[config.mk]
export PLATFORM = asap7
export DESIGN_NAME = wb_arbiter
export DESIGN_NICKNAME = d
export VERILOG_FILES = /design/src/rtl/wb_arbiter.sv
export SDC_FILE = /design/constraint.sdc
export NUM_CORES = 1
export LEC_CHECK = 0
export BUFFER_PORTS_ARGS = -buffer_cell BUFx3_ASAP7_75t_R
export CAP_MARGIN = 20
export CORE_AREA = 2.5 2.5 26 26.2
export CORNER = TC
export CTS_BUF_LIST = BUFx4_ASAP7_75t_R BUFx8_ASAP7_75t_R
export CTS_CLUSTER_SIZE = 20
export DETAILED_ROUTE_END_ITERATION = 8
export DIE_AREA = 0 0 28.5 28.7
export HOLD_SLACK_MARGIN = 8.0
export PLACE_DENSITY_LB_ADDON = 0.12
export SLEW_MARGIN = 20
export SYNTH_ARGS = -nofsm -noshare
export SYNTH_HDL_FRONTEND = slang
export SYNTH_SLANG_ARGS = --single-unit
export TNS_END_PERCENT = 5
[constraint.sdc]
# times in ps, capacitances in fF
create_clock -name clk -period 385 [get_ports clk]
set_clock_uncertainty 20 [all_clocks]
set_input_delay 38.5 -clock clk [delete_from_list [all_inputs] [get_ports clk]]
set_output_delay 38.5 -clock clk [all_outputs]
set_load 3 [all_outputs]
[src/rtl/wb_arbiter.sv]
// wb_arbiter: writeback stage between the Branch/ALU and Memory pipes and the
// dual-write-port register file.
//
// Each pipe pushes results into its own small FIFO (DEPTH entries). On every
// rising edge without wb_stall, each non-empty lane pops its head into a
// registered RF write command. The register file samples these outputs on the
// falling edge. When both lanes pop writes to the same nonzero register, only
// the younger one (larger PC) keeps its write enable. The RF therefore never
// sees two enabled writes to one register. On a PC tie the Memory lane wins.
//
// Ports:
//   clk, rst                       clock (rising edge) and async active-low reset
//   br_valid/ready/rd/wd/pc/we     Branch-lane producer handshake and payload
//   mem_valid/ready/rd/wd/pc/we    Memory-lane producer handshake and payload
//   wb_stall                       freezes draining; FIFOs still accept
//   rd/wd/PC_out/write_en_Branch   registered RF Branch-port write command
//   rd/wd/PC_out/write_en_Memory   registered RF Memory-port write command
//   pending                        total entries held in both FIFOs
module wb_arbiter #(
  parameter int unsigned WIDTH = 32,
  parameter int unsigned RS    = 5,
  parameter int unsigned DEPTH = 2
) (
  input  logic                        clk,
  input  logic                        rst,

  input  logic                        br_valid,
  output logic                        br_ready,
  input  logic [RS-1:0]               br_rd,
  input  logic [WIDTH-1:0]            br_wd,
  input  logic [WIDTH-1:0]            br_pc,
  input  logic                        br_we,

  input  logic                        mem_valid,
  output logic                        mem_ready,
  input  logic [RS-1:0]               mem_rd,
  input  logic [WIDTH-1:0]            mem_wd,
  input  logic [WIDTH-1:0]            mem_pc,
  input  logic                        mem_we,

  input  logic                        wb_stall,

  output logic [RS-1:0]               rd_Branch,
  output logic [WIDTH-1:0]            wd_Branch,
  output logic [WIDTH-1:0]            PC_out_Branch,
  output logic                        write_en_Branch,

  output logic [RS-1:0]               rd_Memory,
  output logic [WIDTH-1:0]            wd_Memory,
  output logic [WIDTH-1:0]            PC_out_Memory,
  output logic                        write_en_Memory,

  output logic [$clog2(2*DEPTH):0]    pending
);

  localparam int unsigned PtrW  = $clog2(DEPTH);
  localparam int unsigned CntW  = $clog2(DEPTH) + 1;
  localparam int unsigned PendW = $clog2(2 * DEPTH) + 1;

  typedef struct packed {
    logic [RS-1:0]    rd;
    logic [WIDTH-1:0] wd;
    logic [WIDTH-1:0] pc;
    logic             we;
  } entry_t;

  // ---------------------------------------------------------------------------
  // Branch lane FIFO
  // ---------------------------------------------------------------------------
  entry_t            br_mem_q [DEPTH];
  logic [PtrW-1:0]   br_wptr_q, br_rptr_q;
  logic [CntW-1:0]   br_cnt_q, br_cnt_d;
  logic              br_full, br_empty, br_push, br_pop;
  entry_t            br_in, br_head;

  assign br_in    = '{rd: br_rd, wd: br_wd, pc: br_pc, we: br_we};
  assign br_full  = (br_cnt_q == CntW'(DEPTH));
  assign br_empty = (br_cnt_q == '0);
  // No same-cycle pop credit: a full lane refuses even if it drains this edge.
  assign br_ready = !br_full;
  assign br_push  = br_valid && br_ready;
  assign br_pop   = !wb_stall && !br_empty;
  assign br_head  = br_mem_q[br_rptr_q];

  always_comb begin
    br_cnt_d = br_cnt_q;
    case ({br_push, br_pop})
      2'b10:   br_cnt_d = br_cnt_q + CntW'(1);
      2'b01:   br_cnt_d = br_cnt_q - CntW'(1);
      default: br_cnt_d = br_cnt_q;
    endcase
  end

  always_ff @(posedge clk or negedge rst) begin
    if (!rst) begin
      br_wptr_q <= '0;
      br_rptr_q <= '0;
      br_cnt_q  <= '0;
    end else begin
      if (br_push) br_wptr_q <= br_wptr_q + PtrW'(1);
      if (br_pop)  br_rptr_q <= br_rptr_q + PtrW'(1);
      br_cnt_q <= br_cnt_d;
    end
  end

  // Storage is not reset; the cleared count marks every slot invalid.
  always_ff @(posedge clk) begin
    if (br_push) br_mem_q[br_wptr_q] <= br_in;
  end

  // ---------------------------------------------------------------------------
  // Memory lane FIFO
  // ---------------------------------------------------------------------------
  entry_t            mem_mem_q [DEPTH];
  logic [PtrW-1:0]   mem_wptr_q, mem_rptr_q;
  logic [CntW-1:0]   mem_cnt_q, mem_cnt_d;
  logic              mem_full, mem_empty, mem_push, mem_pop;
  entry_t            mem_in, mem_head;

  assign mem_in    = '{rd: mem_rd, wd: mem_wd, pc: mem_pc, we: mem_we};
  assign mem_full  = (mem_cnt_q == CntW'(DEPTH));
  assign mem_empty = (mem_cnt_q == '0);
  assign mem_ready = !mem_full;
  assign mem_push  = mem_valid && mem_ready;
  assign mem_pop   = !wb_stall && !mem_empty;
  assign mem_head  = mem_mem_q[mem_rptr_q];

  always_comb begin
    mem_cnt_d = mem_cnt_q;
    case ({mem_push, mem_pop})
      2'b10:   mem_cnt_d = mem_cnt_q + CntW'(1);
      2'b01:   mem_cnt_d = mem_cnt_q - CntW'(1);
      default: mem_cnt_d = mem_cnt_q;
    endcase
  end

  always_ff @(posedge clk or negedge rst) begin
    if (!rst) begin
      mem_wptr_q <= '0;
      mem_rptr_q <= '0;
      mem_cnt_q  <= '0;
    end else begin
      if (mem_push) mem_wptr_q <= mem_wptr_q + PtrW'(1);
      if (mem_pop)  mem_rptr_q <= mem_rptr_q + PtrW'(1);
      mem_cnt_q <= mem_cnt_d;
    end
  end

  always_ff @(posedge clk) begin
    if (mem_push) mem_mem_q[mem_wptr_q] <= mem_in;
  end

  assign pending = PendW'(br_cnt_q) + PendW'(mem_cnt_q);

  // ---------------------------------------------------------------------------
  // Conflict resolution between simultaneously popped heads
  // ---------------------------------------------------------------------------
  logic same_dst;
  logic br_wen, mem_wen;

  assign same_dst = br_pop && mem_pop && br_head.we && mem_head.we &&
                    (br_head.rd != '0) && (br_head.rd == mem_head.rd);

  // The older write (smaller PC) is dead. On a tie, the Branch lane yields.
  assign br_wen  = br_head.we && (br_head.rd != '0) &&
                   !(same_dst && (br_head.pc <= mem_head.pc));
  assign mem_wen = mem_head.we && (mem_head.rd != '0) &&
                   !(same_dst && (mem_head.pc < br_head.pc));

  // ---------------------------------------------------------------------------
  // Registered RF write commands
  // ---------------------------------------------------------------------------
  always_ff @(posedge clk or negedge rst) begin
    if (!rst) begin
      rd_Branch       <= '0;
      wd_Branch       <= '0;
      PC_out_Branch   <= '0;
      write_en_Branch <= 1'b0;
    end else if (br_pop) begin
      rd_Branch       <= br_head.rd;
      wd_Branch       <= br_head.wd;
      PC_out_Branch   <= br_head.pc;
      write_en_Branch <= br_wen;
    end else begin
      // Empty lane or stall: only the enable drops; data holds.
      write_en_Branch <= 1'b0;
    end
  end

  always_ff @(posedge clk or negedge rst) begin
    if (!rst) begin
      rd_Memory       <= '0;
      wd_Memory       <= '0;
      PC_out_Memory   <= '0;
      write_en_Memory <= 1'b0;
    end else if (mem_pop) begin
      rd_Memory       <= mem_head.rd;
      wd_Memory       <= mem_head.wd;
      PC_out_Memory   <= mem_head.pc;
      write_en_Memory <= mem_wen;
    end else begin
      write_en_Memory <= 1'b0;
    end
  end

endmodule

### Word-level counts from Yosys, hierarchy flattened

Memory sizes are Yosys's and may differ from the RTL's.
Cells that the tools add are included.

* bits in registers: 148
* memory bits (writable): 280
* bits of input ports: 145
* output and inout bits: 145
* logic and storage cells: 70
* memories: 2

Memories
* br_mem_q: depth 2, width 70, read ports 1, clocked after memory_dff 0, wr ports 1, line 70 `entry_t br_mem_q [DEPTH];`
* mem_mem_q: depth 2, width 70, read ports 1, clocked after memory_dff 0, wr ports 1, line 114 `entry_t mem_mem_q [DEPTH];`

* add/subtract/negate cells: 9
* magnitude comparators: 2
* eq/ne operators: 7
* muxes and demuxes: 8
* reduce and logical (&&, ||, !) cells: 28

Operators by type and width (number)
* less-or-equal comparator 32 bit: 1
* < comparator 32 bit: 1
* logical AND 1 bit: 15
* nonzero test 5 bit: 2
* equality test 2 bit (second input constant): 4
* one-hot mux 2 bit (2 select lines): 2
* zero test 1 bit: 7
* 2-to-1 mux 1 bit: 6
* equality test 5 bit: 1
* adder 1 bit (second input constant): 4
* adder 2 x 1 -> 2 bit (second input constant): 2
* equality test 2 x 1 -> 1 bit (second input constant): 2
* zero test 2 bit: 2
* nonzero test 2 bit: 2
* subtractor 2 x 1 -> 2 bit (second input constant): 2
* adder 2 x 2 -> 3 bit: 1

### Longest topological paths before layout

Gate-level depths: netlist (run 1).

* word-level depth: 12
* mapped depth: 10
* mapped depth without buffers: 8

### Least setup slack after synthesis (run 1)

No wires, ideal clock.

* kind: register to register
* from: reg mem_rptr_q
* to: reg write_en_Memory
* library setup time: 19.0 ps
* data arrival time: 352.8 ps
* data required time: 346.0 ps
* path slack: -6.8 ps
* stages on the path, launching flop included: 10
* buffers on the path: 1
* clock period less this slack: 391.8 ps
* path through: DFFASRHQNx1 -> BUFx2 -> AND2x2 -> AO21x1 -> XOR2x2 -> AND5x1 -> AND4x1 -> AND4x1 -> OA21x2 -> AO31x2

* cells in the longest elaborated chain, start to end: 8
* elaborated cells between the ends (all ways): 12
* classes of those cells: order compare: 1; eq/ne: 1; mux: 1; reduce/logical: 8; memory: 1

RTL lines
* start, declared: line 115 `logic [PtrW-1:0] mem_wptr_q, mem_rptr_q;`
* start signal, assigned: line 144 `if (mem_pop) mem_rptr_q <= mem_rptr_q + PtrW'(1);`
* memory (2 x 70 bit) *
* branches (longest 5 deep; another with < comparator 32 bit)
* logical AND 1 bit *: line 167 `assign mem_wen = mem_head.we && (mem_head.rd != '0) &&`
* 2-to-1 mux 1 bit *: line 196 `end else if (mem_pop) begin`
* end signal, assigned: line 200 `write_en_Memory <= mem_wen;`
* end, declared: line 51 `output logic write_en_Memory,`

Mark *: on every way between the ends.
A chain may end at the register's enable or synchronous reset.

### Worst setup path in the final report (run 1)

* from: reg mem_rptr_q
* to: reg write_en_Branch

* cells in the longest elaborated chain, start to end: 8
* elaborated cells between the ends (all ways): 10
* classes of those cells: order compare: 1; eq/ne: 1; mux: 1; reduce/logical: 6; memory: 1

RTL lines
* memory (2 x 70 bit) *
* branches (longest 3 deep; another with less-or-equal comparator 32 bit)
* logical AND 1 bit *: line 166 `!(same_dst && (br_head.pc <= mem_head.pc));`
* zero test 1 bit *: line 166
* logical AND 1 bit *: line 165 `assign br_wen = br_head.we && (br_head.rd != '0) &&`
* 2-to-1 mux 1 bit *: line 179 `end else if (br_pop) begin`
* end signal, assigned: line 183 `write_en_Branch <= br_wen;`
* end, declared: line 46 `output logic write_en_Branch,`

Marked as above.

==> out/summary.md, run 1 <==
The run finished, with violations left. The checks that failed: negative setup slack. The setup slack of the critical path after layout is -8.29 ps. The tools report the placer congestion estimate as 0.574. In this run, flip-flops and latches consume 33.4% of the power.

After detailed routing, the M4 layer carries 772 um of wire. The synthesized netlist occupies a cell area of 272 um2. The maximum fanout along the worst path came out at 6.

The worst hold slack across all endpoints was 11.7 ps. The worst setup path is launched from a flip-flop. Adding up every negative setup slack in the final design gives -14.5 ps.

After detailed routing, the number of remaining DRC violations is 0. The chip width is 28.5 um, and the number of distinct library cells after synthesis is 41. After floorplanning, the core was divided into 87 placement rows.

Of all flip-flops after synthesis, the portion carrying an async set or reset was 34.6%. Cell type with the highest aggregate area in the netlist: DFFHQNx1_ASAP7_75t_R. Data on the critical path is required at its endpoint by 447 ps. The tools report the number of buffers on the longest clock path as 3. Once detail routing completed, the nets flagged for antenna violations numbered 0.

At the pin with the least slew margin, the transition time is 201 ps. The time the worst path needs with I/O delays and setup was 393 ps. The largest voltage drop on the vdd net was 0.00699 V. TritonCTS built the clock tree. The area fraction in compound gates after synthesis was 20.7%. The tools report the TritonCTS buffer count as 52. The clock reaches the later pin of the worst-skew pair after 89 ps. Headroom to the max-slew limit came out at 37.3%. The class of the worst hold path is in -> async. The tools report the synthesis warning total as 1. The switching share of total power works out to 35.4%. The routed wire length on M3 is 3910 um. The final critical-path share of the clock period came out at 102%. Static leakage power: 302 nW. The internal power came out at 5.60 mW. Pin count of the biggest net entering global routing: 106.

Summed over all nets, the half-perimeter wirelength after detailed placement is 5030 um. Of the post-synthesis cell area, the dominant cell type holds 30.1%. For this configuration, the core starts out at a cell density of 49.3%. After synthesis, the cell types taking the most area are DFFHQNx1_ASAP7_75t_R (30%), DFFASRHQNx1_ASAP7_75t_R (21%), AO21x1_ASAP7_75t_R (15%). Die outline height: 28.7 um. The detailed-route wire length per cell was 2.22 um. The via count of the first global-routing pass is 20,300, and the number of max-capacitance violations reported is 0. The run gives 4 as the length of the first detailed-routing pass in iterations. After detailed routing, the total wire length is 7550 um. The final-report max-slew violation count is 0, and the arithmetic-cell share of the synthesized area counting full adders, half adders and majority gates is 0.558%. The tools report the count of vias placed by the detailed router as 22,000. The filler cell count in the final layout was 2,721; the logic gate share of total power was 53.1%. The post-route netlist has 46.2% of its cells at a drive strength greater than 1. In the routed layout, each cell is associated on average with a via count of 6.47.

The region available for standard cell placement spans 551 um2. The area growth from synthesis to layout is 39.8%. The first global-routing pass estimated 11,100 um of wire. Clock tree synthesis found a total of 428 sinks. The clock network fraction of design power came out at 13.5%.

Setup repair after global routing could not meet its margin everywhere. The non-filler instance count after layout was 3,395; the synthesized area divided by synthesized cell count was 0.137 um2. Summing internal, switching and leakage power gives 8.67 mW.

The share of the Yosys chip area taken by registers is 50.7%. The type of destination of the critical path is a flip-flop. The analysis attributes to net switching a power of 3.07 mW.

The number of antenna diodes in the final layout is 0. The net count of the finished layout is 3,325. Summed over all layers, the global routing overflow is 0. After clock tree synthesis, the clock-pin slew on the worst setup and hold paths is 17 ps.

The root buffer selected by CTS was BUFx8_ASAP7_75t_R. The basic-gate share of the synthesized area counting and, or, nand and nor cells is 18.6%. The number of setup violations in the final report is 2. Synthesis inferred 428 register bits.

The number of ports placed on the die boundary is 290. The critical path is of the reg -> reg type. For this design the ratio of total power to cell area is 22,800 nW/um2. The number of port buffers came out at 289.

Derived from the worst setup path, the maximum achievable clock frequency is 2540 MHz. The tools report the DRC violation total after the first TritonRoute iteration as 497. The most used flip-flop cell after synthesis is DFFHQNx1_ASAP7_75t_R. After detailed routing, the wire length on M2 is 2490 um. The data arrival time of the critical path is 456 ps, and the xor and xnor fraction of the mapped netlist area is 2.43%.

Minimum setup slack after placement: -15.3 ps. Global routing used 10.5% of the available tracks across all layers. Synthesis produced 1,985 cells.

For the final hold violation count, the log shows 0. Including well taps, the total number of placed cells is 2,573. In this run the number of H-tree levels came out at 2. After synthesis, the largest family of logic cells by area is compound AO/OA/AOI/OAI gates. The die covers 818 um2.
cell families (layout without fill, tap and decap cells):
group	after synthesis	in the layout
flops	428	428
simple gates	568	568
buf+inv	343	1432
other cells	1	148
xor+xnor	41	41
fa+ha+maj	11	11
compound gates	593	593
worst max-delay path, stage by stage, from the launching register on:
cell and delay, ps:
DFFASRHQNx1_ASAP7_75t_R 61, BUFx6f_ASAP7_75t_R 27, BUFx3_ASAP7_75t_R 24, AND2x2_ASAP7_75t_R 22
AO21x1_ASAP7_75t_R 26, XOR2x2_ASAP7_75t_R 38, AND5x2_ASAP7_75t_R 38, NAND3x1_ASAP7_75t_R 14
OR4x1_ASAP7_75t_R 39, OA33x2_ASAP7_75t_R 39, OA211x2_ASAP7_75t_R 36
final timing paths:
path / startpoint / endpoint / slack (ps) / depth (start not counted)
max: mem_rptr_q$_DFFE_PN0P_ / write_en_Branch$_DFF_PN0_ / -8 / 10
min in group clk: wb_stall / mem_cnt_q[1]$_DFFE_PN0P_ / 16 / 5
min: rst / PC_out_Memory[30]$_DFFE_PN0P_ / 12 / 5
max reg2reg: mem_rptr_q$_DFFE_PN0P_ / write_en_Branch$_DFF_PN0_ / -8 / 10
max in group asynchronous: rst / wd_Branch[31]$_DFFE_PN0P_ / 202 / 6
min reg2reg: PC_out_Memory[0]$_DFFE_PN0P_ / PC_out_Memory[0]$_DFFE_PN0P_ / 50 / 2
power groups by stage:
stage          registers [mW]  clock network, mW  logic, mW
2_1_floorplan            2.86                  0       3.13
3_5_place_dp             2.94                  0       4.11
4_1_cts                  2.90               1.18       4.47
3_3_place_gp             2.94                  0       4.08
6_report                 2.90               1.17       4.61
5_1_grt                  2.93               1.22       4.80
cell usage in the layout, fill, tap and decap left out, drive strengths merged, types with 4 or more instances in the layout:
cell type	synthesis	final
AOI21	43	43
AND3	10	10
XOR2	22	22
MAJ	10	10
OR4	4	4
OA21	10	10
INV	216	219
AND2	121	121
TIEHI	1	148
OR2	8	8
BUF	127	1213
OA211	65	65
DFFHQN	280	280
XNOR2	19	19
AND4	10	10
DFFASRHQN	148	148
AO21	460	460
NAND2	90	90
NOR2	315	315
state kept, by name, indices dropped and copies added, names as in the netlist, 2 cells and up:
register / flops
br_mem_q: 140
mem_mem_q: 140
PC_out_Branch: 32
PC_out_Memory: 32
wd_Branch: 32
wd_Memory: 32
rd_Branch: 5
rd_Memory: 5
br_cnt_q: 2
mem_cnt_q: 2
layout make-up:
type / instances / area [um2] / share of cell area (%)
clock buffers: 93 / 14.2 / 3.75
flip-flops and latches: 428 / 138 / 36.3
tie cells: 148 / 6.47 / 1.70
well taps: 174 / 5.07 / 1.34
clock inverters: 3 / 0.233 / 0.0614
inverters: 216 / 9.52 / 2.51
multi-input cells: 1213 / 115 / 30.3
repair buffers: 1120 / 91.3 / 24.1
cell usage after synthesis (4+ instances only):
library cell / n
AO21x1_ASAP7_75t_R: 460
NOR2x1_ASAP7_75t_R: 315
DFFHQNx1_ASAP7_75t_R: 280
INVx1_ASAP7_75t_R: 214
DFFASRHQNx1_ASAP7_75t_R: 148
AND2x2_ASAP7_75t_R: 121
BUFx2_ASAP7_75t_R: 121
NAND2x1_ASAP7_75t_R: 90
OA211x2_ASAP7_75t_R: 65
AOI21x1_ASAP7_75t_R: 43
XOR2x2_ASAP7_75t_R: 21
XNOR2x2_ASAP7_75t_R: 19
AND3x1_ASAP7_75t_R: 10
MAJx2_ASAP7_75t_R: 10
OA21x2_ASAP7_75t_R: 10
AND4x1_ASAP7_75t_R: 9
OR2x2_ASAP7_75t_R: 8
OR4x1_ASAP7_75t_R: 4
metrics by stage:
stage	area [um2]	utilization, %
after CTS	365	66.4
after detailed placement	310	56.3
final	380	69.0
after global placement	310	56.3
after global routing	380	69.0
after floorplan	278	-
what timing repair did:
action / in CTS / in global routing
gates cloned: 4 / 1
resized for setup: 21 / 4
endpoints found under the setup margin: 2 / 2
pin swaps: 7 / 8
endpoints found under the hold margin: 444 / 98
hold buffers: 538 / 175
setup buffers: 4 / 0
routing by layer:
| metal | vias to the layer above | track usage [%] | part of all wire [%] |
|---|---|---|---|
| M2 | 11800 | 20.7 | 33 |
| M3 | 1230 | 23.1 | 52 |
| M1 | 8631 | - | - |
| M6 | 2 | 0 | 0 |
| M5 | 8 | 3.62 | 4.9 |
| M7 | - | 0 | 0 |
| M4 | 271 | 3.64 | 10 |
(Power assumes the default switching activity.)
==> run 2, diff against run 1 <==
--- a/config.mk
+++ b/config.mk
@@ -7,14 +7,14 @@
 export LEC_CHECK = 0
 export BUFFER_PORTS_ARGS = -buffer_cell BUFx3_ASAP7_75t_R
 export CAP_MARGIN = 20
-export CORE_AREA = 2.5 2.5 26 26.2
+export CORE_AREA = 2.5 2.5 19.1 35.8
 export CORNER = TC
 export CTS_BUF_LIST = BUFx4_ASAP7_75t_R BUFx8_ASAP7_75t_R
 export CTS_CLUSTER_SIZE = 20
 export DETAILED_ROUTE_END_ITERATION = 8
-export DIE_AREA = 0 0 28.5 28.7
+export DIE_AREA = 0 0 21.6 38.3
 export HOLD_SLACK_MARGIN = 8.0
-export PLACE_DENSITY_LB_ADDON = 0.12
+export PLACE_DENSITY = 0.75
 export SLEW_MARGIN = 20
 export SYNTH_ARGS = -nofsm -noshare
 export SYNTH_HDL_FRONTEND = slang
==> run 2 against run 1 <==
The flow still finishes with violations (negative setup slack). Global-route usage rose by 0.65 points. Fmax shrank 2.1%. Design area up 0.35%. First-iteration DRC count fell by 9.3%. Clock power shrank 8%. Flip-flop and latch count unchanged. Die area rose by 1.1%. Wire length is 7.2% higher. Hold slack gained 8.9 ps. Total power up 0.13%. Largest cell class unchanged.
==> out/summary.md, run 2 (synthesis results as in run 1) <==
Setup repair after global routing could not meet its margin everywhere. The run gives 0 as the remaining global-route overflow. The tools report the reg-to-reg critical path startpoint as mem_rptr_q$_DFFE_PN0P_. The largest single stage delay on the critical path is 62 ps. The die is 21.6 um wide.

For the worst-skew pair, the clock arrives at the later sink with an insertion delay of 88 ps. The die is 38.3 um tall. The run finished, with violations left. Entering global routing, the biggest net connects 88 pins. The DRC violation total after the first TritonRoute iteration is 451. Type of destination of the critical path: a flip-flop. The initial core utilization came out at 49.9%. In the final layout, the share of cells above drive strength 1 is 46.2%. After floorplanning, the core was sized to cover 544 um2.

Routability-driven placement finished with a final weighted congestion of 0.597. Global routing used 11.2% of the available tracks. The count of nets left with antenna violations once routing finished came out at 0. The checks that failed: negative setup slack. Clock tree synthesis inserted a total of 46 buffers. Setup violations remaining at the end of the flow were counted as 2.

The final critical path takes up 104% of the cycle. TritonCTS built the clock tree. The tree is rooted in a BUFx8_ASAP7_75t_R.

The clock net in this run drives a total of 428 sinks. For this block, the routed nets add up to 8090 um of wire. The tools report the number of ports placed on the die boundary as 290.

In the routed layout, each cell is associated on average with a via count of 6.43. The logs give 20,900 for the via count of the first global-routing pass and 122 for the row count. Max-cap violations in this run came to 0. The first detailed-routing pass took 4 iterations.

STA classifies the critical path startpoint as a flip-flop. The largest voltage drop on the vdd net was 0.0124 V. STA puts the critical path data arrival time at 460 ps. Detailed-route wire length per cell: 2.34 um.

The number of diodes was 0. Slowest stage cell on the critical path: DFFASRHQNx1_ASAP7_75t_R. Data on the critical path is required at its endpoint by 444 ps. The maximum fanout along the worst path was 7; the DRC violations left was 0.

Count of vias placed by the detailed router: 22,300. The critical path is of the reg -> reg type. The setup slack of the critical path after layout is -16.9 ps. The final hold violation count was 0.

Highest attainable clock frequency: 2490 MHz. Buffers placed on the I/O ports in this run total 289. The number of buffers on the longest clock path is 3. The run gives 301 nW as the static leakage power. The top cell types in the final layout, fill and taps aside, are BUFx2_ASAP7_75t_R (716), AO21x1_ASAP7_75t_R (450), BUFx3_ASAP7_75t_R (375). The number of nets in the layout was 3,326. Once layout is done, the placed cells without fillers occupy 381 um2. The startpoint identified for the worst hold timing path is mem_valid.

In this run the cell area measured after placement is 312 um2. The actual transition at the worst max-transition pin was 234 ps. After clock tree synthesis, the clock-pin slew on the worst setup and hold paths is 18 ps. In the final layout, the registers with the most flip-flops are br_mem_q x140, mem_mem_q x140.

Once detailed placement completed, the half-perimeter wirelength came to 5410 um. CTS built an H-tree with a depth of 2. The power density over the cells is 22,800 nW/um2.

Startpoint of the most critical setup path: mem_rptr_q$_DFFE_PN0P_. The layout has 2,446 filler cells. In the final timing run, aggregate negative setup slack is -30.5 ps.

The logs give 26.9% for the worst slew slack as a fraction of its limit and 827 um2 for the die footprint. The time the worst path needs with I/O delays and setup works out to 402 ps. The wire length of the first global-routing pass was 11,700 um. Before CTS, the worst setup slack after placement is -16.2 ps.

Walking the worst path, the cells encountered are BUFx3 -> INVx3 -> BUFx4f -> AO21x1 -> XOR2x2 -> AND5x2 -> NAND3x1 -> OR4x1 -> OA33x2 -> OA211x2. The worst hold path belongs to the class in -> reg. The final-report max-slew violation count is 0.

The library cell used most frequently in the layout, excluding fill and tap cells, is BUFx2_ASAP7_75t_R. The layout overhead on the synthesized area is 40.3%.
## run 2: changes by cell type in the layout (fill, tap and decap cells not counted), moves of 3 or more
cell	delta
BUFx8_ASAP7_75t_R	-5
BUFx4_ASAP7_75t_R	-10
INVx3_ASAP7_75t_R	+3
BUFx16f_ASAP7_75t_R	-3
BUFx10_ASAP7_75t_R	+3
BUFx6f_ASAP7_75t_R	+5
## run 2: critical path, delay by kind of cell (launching register included)
family / cells / cell delay (ps)
buf+inv: 3 / 72
compound gates: 3 / 105
flops: 1 / 62
xor+xnor: 1 / 37
simple gates: 3 / 94
## run 2: cell type report
cell class,count,area (um2),share of cell area [%]
Clock inverter,8,0.554,0.145
Inverter,216,9.54,2.50
Tap cell,244,7.12,1.87
Timing Repair Buffer,1127,91.9,24.1
Multi-Input combinational cell,1213,115,30.3
Clock buffer,78,12.3,3.24
Sequential cell,428,138,36.2
Tie cell,148,6.47,1.70
## run 2: path summary, 6_finish.rpt
path                                                     end  cells past startpoint  slack (ps)
worst max-delay path               write_en_Branch$_DFF_PN0_                     10         -17
worst min-delay path                  mem_wptr_q$_DFFE_PN0P_                      5          21
worst max register to register     write_en_Branch$_DFF_PN0_                     10         -17
worst min register to register     wd_Branch[27]$_DFFE_PN0P_                      2          50
max in group asynchronous          wd_Memory[11]$_DFFE_PN0P_                      8         225
min in group asynchronous       PC_out_Branch[3]$_DFFE_PN0P_                      6          24
## run 2: report_power, final
| group | leakage, nW | internal (mW) | switching [mW] |
|---|---|---|---|
| logic | 194 | 2.45 | 2.23 |
| clock network | 17.0 | 0.614 | 0.469 |
| registers | 89.7 | 2.46 | 0.461 |
## run 2: per-layer routing
layer | track usage, % | routed length, um | vias up
M1 | - | - | 8629
M2 | 20.2 | 2340 | 11900
M3 | 24.7 | 4300 | 1439
M4 | 3.97 | 910 | 260
M5 | 5.38 | 534 | 2
M6 | 0 | 0 | 0
M7 | 0 | 0 | -
## run 2: timing repair
action	in CTS	in global routing
gates resized for setup	28	11
pin swaps	6	15
hold buffers	551	164
gates cloned	8	0
setup buffers	5	5
endpoints found under the hold margin	342	92
setup endpoints to repair	2	2
## run 2: metrics by stage
stage               power, mW  std cells  hold WS, ps  utilization, %
floorplan                5.99       2132        -2.66               -
global placement         7.05       2641         40.7            57.4
detailed placement       7.11       2641         38.0            57.4
CTS                      8.52       3291        -50.8            67.5
global route             8.94       3462         14.4            70.0
finish                   8.69       3462         20.5            70.0
==> run 3, diff against run 2 <==
--- a/config.mk
+++ b/config.mk
@@ -9,11 +9,11 @@
 export CAP_MARGIN = 20
 export CORE_AREA = 2.5 2.5 19.1 35.8
 export CORNER = TC
-export CTS_BUF_LIST = BUFx4_ASAP7_75t_R BUFx8_ASAP7_75t_R
 export CTS_CLUSTER_SIZE = 20
 export DETAILED_ROUTE_END_ITERATION = 8
 export DIE_AREA = 0 0 21.6 38.3
 export HOLD_SLACK_MARGIN = 8.0
+export MAX_ROUTING_LAYER = M5
 export PLACE_DENSITY = 0.75
 export SLEW_MARGIN = 20
 export SYNTH_ARGS = -nofsm -noshare
==> run 3 against run 2 <==
The flow still finishes with violations (negative setup slack). Sequential share of layout area barely moved. Die area did not move. Core utilization about the same. Sequential power about the same. Non-clock buffer count up 68. Combinational power shrank 1%.
==> out/summary.md, run 3 (synthesis results as in run 1) <==
The final reports fail on negative setup slack. The clock input transition at the sequential cells of the worst setup and hold paths was 17 ps; the number of max-capacitance violations reported was 0. CTS placed an instance of BUFx8_ASAP7_75t_R at the clock tree root. The worst hold path passes through 6 cells.

For this run, design rule violations remaining after detail routing come to 0. Worst slew slack as a fraction of its limit: 25.0%. Summed over all nets, the half-perimeter wirelength after detailed placement is 5370 um. The final layout contains 3,373 nets.

The detailed-route wire length per cell was 2.32 um; the share of the core filled with cells in the final layout was 70.0%. TritonCTS created 25 clock buffers. The share of total power dissipated in sequential elements is 34.5%. The total overflow left after global routing is 0. Highest attainable clock frequency: 2470 MHz.

The largest registers in the layout are br_mem_q x140, mem_mem_q x140. The detail route stage leaves a number of antenna-violating nets equal to 0. In this run, the number of DRC markers left after iteration 0 of detailed routing was 596. The time the worst path needs with I/O delays and setup is 405 ps. The final critical-path share of the clock period was 105%.

Power density over the cells: 22,300 nW/um2. Data on the critical path is required at its endpoint by 454 ps. The wire length of the first global-routing pass was 11,400 um. The most frequent cell on the critical path is AO21x1_ASAP7_75t_R. The static leakage power is 300 nW, and the internal power is 5.34 mW.

The net switching power of the design was 3.15 mW. In this run, the clock network consumes 10.9% of the power. CTS saw 428 sinks. After detailed routing, no signal wire sits above M5. The worst setup path is launched from a flip-flop. After floorplanning, the core was divided into 122 placement rows. For this run, the detailed router's first-pass iteration total came to 4. The run gives 20,200 as the via count of the first global-routing pass.

The signal on the critical path passes through BUFx3 -> INVx3 -> BUFx6f -> AO21x1 -> XNOR2x2 -> OR4x1 -> OR3x1 -> AO21x1 -> OA33x2 -> OA211x2. The run gives 4480 um as the routed wire length on M3. The tools report the insertion delay to the later sink of the worst-skew pair as 98 ps. The number of buffer and inverter stages on the critical path was 3.

The logs give -19.7 ps for the setup slack of the critical path after layout and 88 for the pin count of the biggest net entering global routing. The die footprint was 827 um2. The worst setup path is captured at a flip-flop. Setup repair after global routing could not meet its margin everywhere.

Of all nets on the critical path, the largest fanout is 15. After filler insertion, the fill cell instance count of the layout stands at 2,404. The largest voltage drop on the vdd net is 0.0133 V. Family with the most delay on the worst path: compound AO/OA/AOI/OAI gates. The post-route netlist has 46.7% of its cells at a drive strength greater than 1.

After routing the design area is 381 um2. The number of diodes is 0. The cell depth of the worst flop-to-flop path was 10; the actual transition at the worst max-transition pin was 240 ps. The initial utilization of the core area, before any placement, comes to 49.9%. Among all stages on the critical path, the largest delay is contributed by DFFASRHQNx1_ASAP7_75t_R. The logs give 14.3% for the global-route usage over all layers and 2 for the number of setup violations in the final report. The library cells used most frequently in the layout, excluding fill and tap cells, are BUFx2_ASAP7_75t_R (819), AO21x1_ASAP7_75t_R (452), BUFx3_ASAP7_75t_R (366). Number of port buffers: 289. The die outline height was 38.3 um. Combinational logic is responsible for 54.6% of the overall power.

The delay contributed by the slowest stage of the critical path is 69 ps, and the count of vias placed by the detailed router is 22,400. The final hold violation count is 0. The total negative setup slack was -32.6 ps; the area of combinational cells with multiple inputs was 115 um2. The library cell used most frequently in the layout, excluding fill and tap cells, is BUFx2_ASAP7_75t_R. The run finished, with violations left. The number of ports placed on the die boundary was 290; the final wirelength was 8110 um. For the worst setup path, the data arrival time is 473 ps. The congestion estimate from routability-driven global placement came to 0.644. The run gives 544 um2 as the standard cell core area. The critical path is of the reg -> reg type. In the detailed route, the total length drawn on M4 is 912 um.

Net switching is 37.0% of the power. After detailed routing, the number of vias per cell comes to 6.42. From synthesis to final layout, the design area changed by 40.3%. The final-report max-slew violation count is 0, and the sequential cell area is 138 um2. TritonCTS built the clock tree.

In this run the horizontal extent of the chip is 21.6 um. The class of the worst hold path was in -> reg. The number of stages on the worst setup path works out to 10. The clock passes through at most 3 buffers. The placed instances occupy a cell area of 312 um2. H-tree level count: 1. After detailed routing, the wire length on M2 is 2330 um.
-- run 3: changes by cell type in the layout (fill, tap and decap cells not counted), sizes merged --
cell  previous run  this run
BUF           1205      1239
INV            224       217
-- run 3: final timing paths --
check                                              start  slack (ps)                             to
hold reg to reg            PC_out_Memory[29]$_DFFE_PN0P_          50  PC_out_Memory[29]$_DFFE_PN0P_
hold / removal                                 br_pc[23]          11      br_mem_q[1][24]$_DFFE_PP_
setup / recovery                   br_rptr_q$_DFFE_PN0P_         -20      write_en_Branch$_DFF_PN0_
setup reg to reg                   br_rptr_q$_DFFE_PN0P_         -20      write_en_Branch$_DFF_PN0_
max in group asynchronous                            rst         211      wd_Branch[11]$_DFFE_PN0P_
min in group asynchronous                            rst          16   PC_out_Branch[3]$_DFFE_PN0P_
-- run 3: timing repair --
item | 4_1_cts | 5_1_grt
setup buffers | 5 | 0
resized for setup | 11 | 7
pin swaps | 10 | 1
hold buffers | 540 | 260
gates cloned | 3 | 0
setup endpoints to repair | 2 | 3
hold endpoints to repair | 420 | 139
-- run 3: tightest hold or removal path: stages --
cell                delay, ps
BUFx2_ASAP7_75t_R          15
BUFx2_ASAP7_75t_R          17
BUFx2_ASAP7_75t_R          17
BUFx3_ASAP7_75t_R          16
BUFx2_ASAP7_75t_R          18
AO21x1_ASAP7_75t_R         20
-- run 3: layout make-up --
type	instances	share of cell area, %
clock inverters	1	0.0383
clock buffers	44	2.36
repair buffers	1195	25.1
inverters	216	2.50
well taps	244	1.87
multi-input cells	1213	30.3
flip-flops and latches	428	36.1
tie cells	148	1.70
-- run 3: routing by layer --
layer / vias to the layer above / GRT usage (%)
M5: 0 / 4.36
M1: 8703 / -
M3: 1476 / 25.1
M2: 12000 / 19.8
M4: 207 / 3.75
M6: 0 / -
M7: - / -
-- run 3: metrics by stage --
step	cells	setup WS (ps)	power, mW	hold slack [ps]
2_1_floorplan	2132	-0.0792	5.99	-2.66
3_3_place_gp	2637	-12.9	7.05	42.7
3_5_place_dp	2637	-17.3	7.12	40.4
4_1_cts	3229	-12.2	8.30	-61.3
5_1_grt	3489	-24.6	8.73	7.67
6_report	3489	-19.7	8.49	11.3
-- run 3: power by group through the flow --
| stage | sequential, mW | clock, mW | combinational (mW) |
|---|---|---|---|
| finish | 2.93 | 0.922 | 4.63 |
| global route | 2.96 | 0.964 | 4.81 |
| CTS | 2.92 | 0.925 | 4.46 |
| detailed placement | 2.96 | 0 | 4.16 |
| global placement | 2.95 | 0 | 4.11 |
| floorplan | 2.86 | 0 | 3.13 |
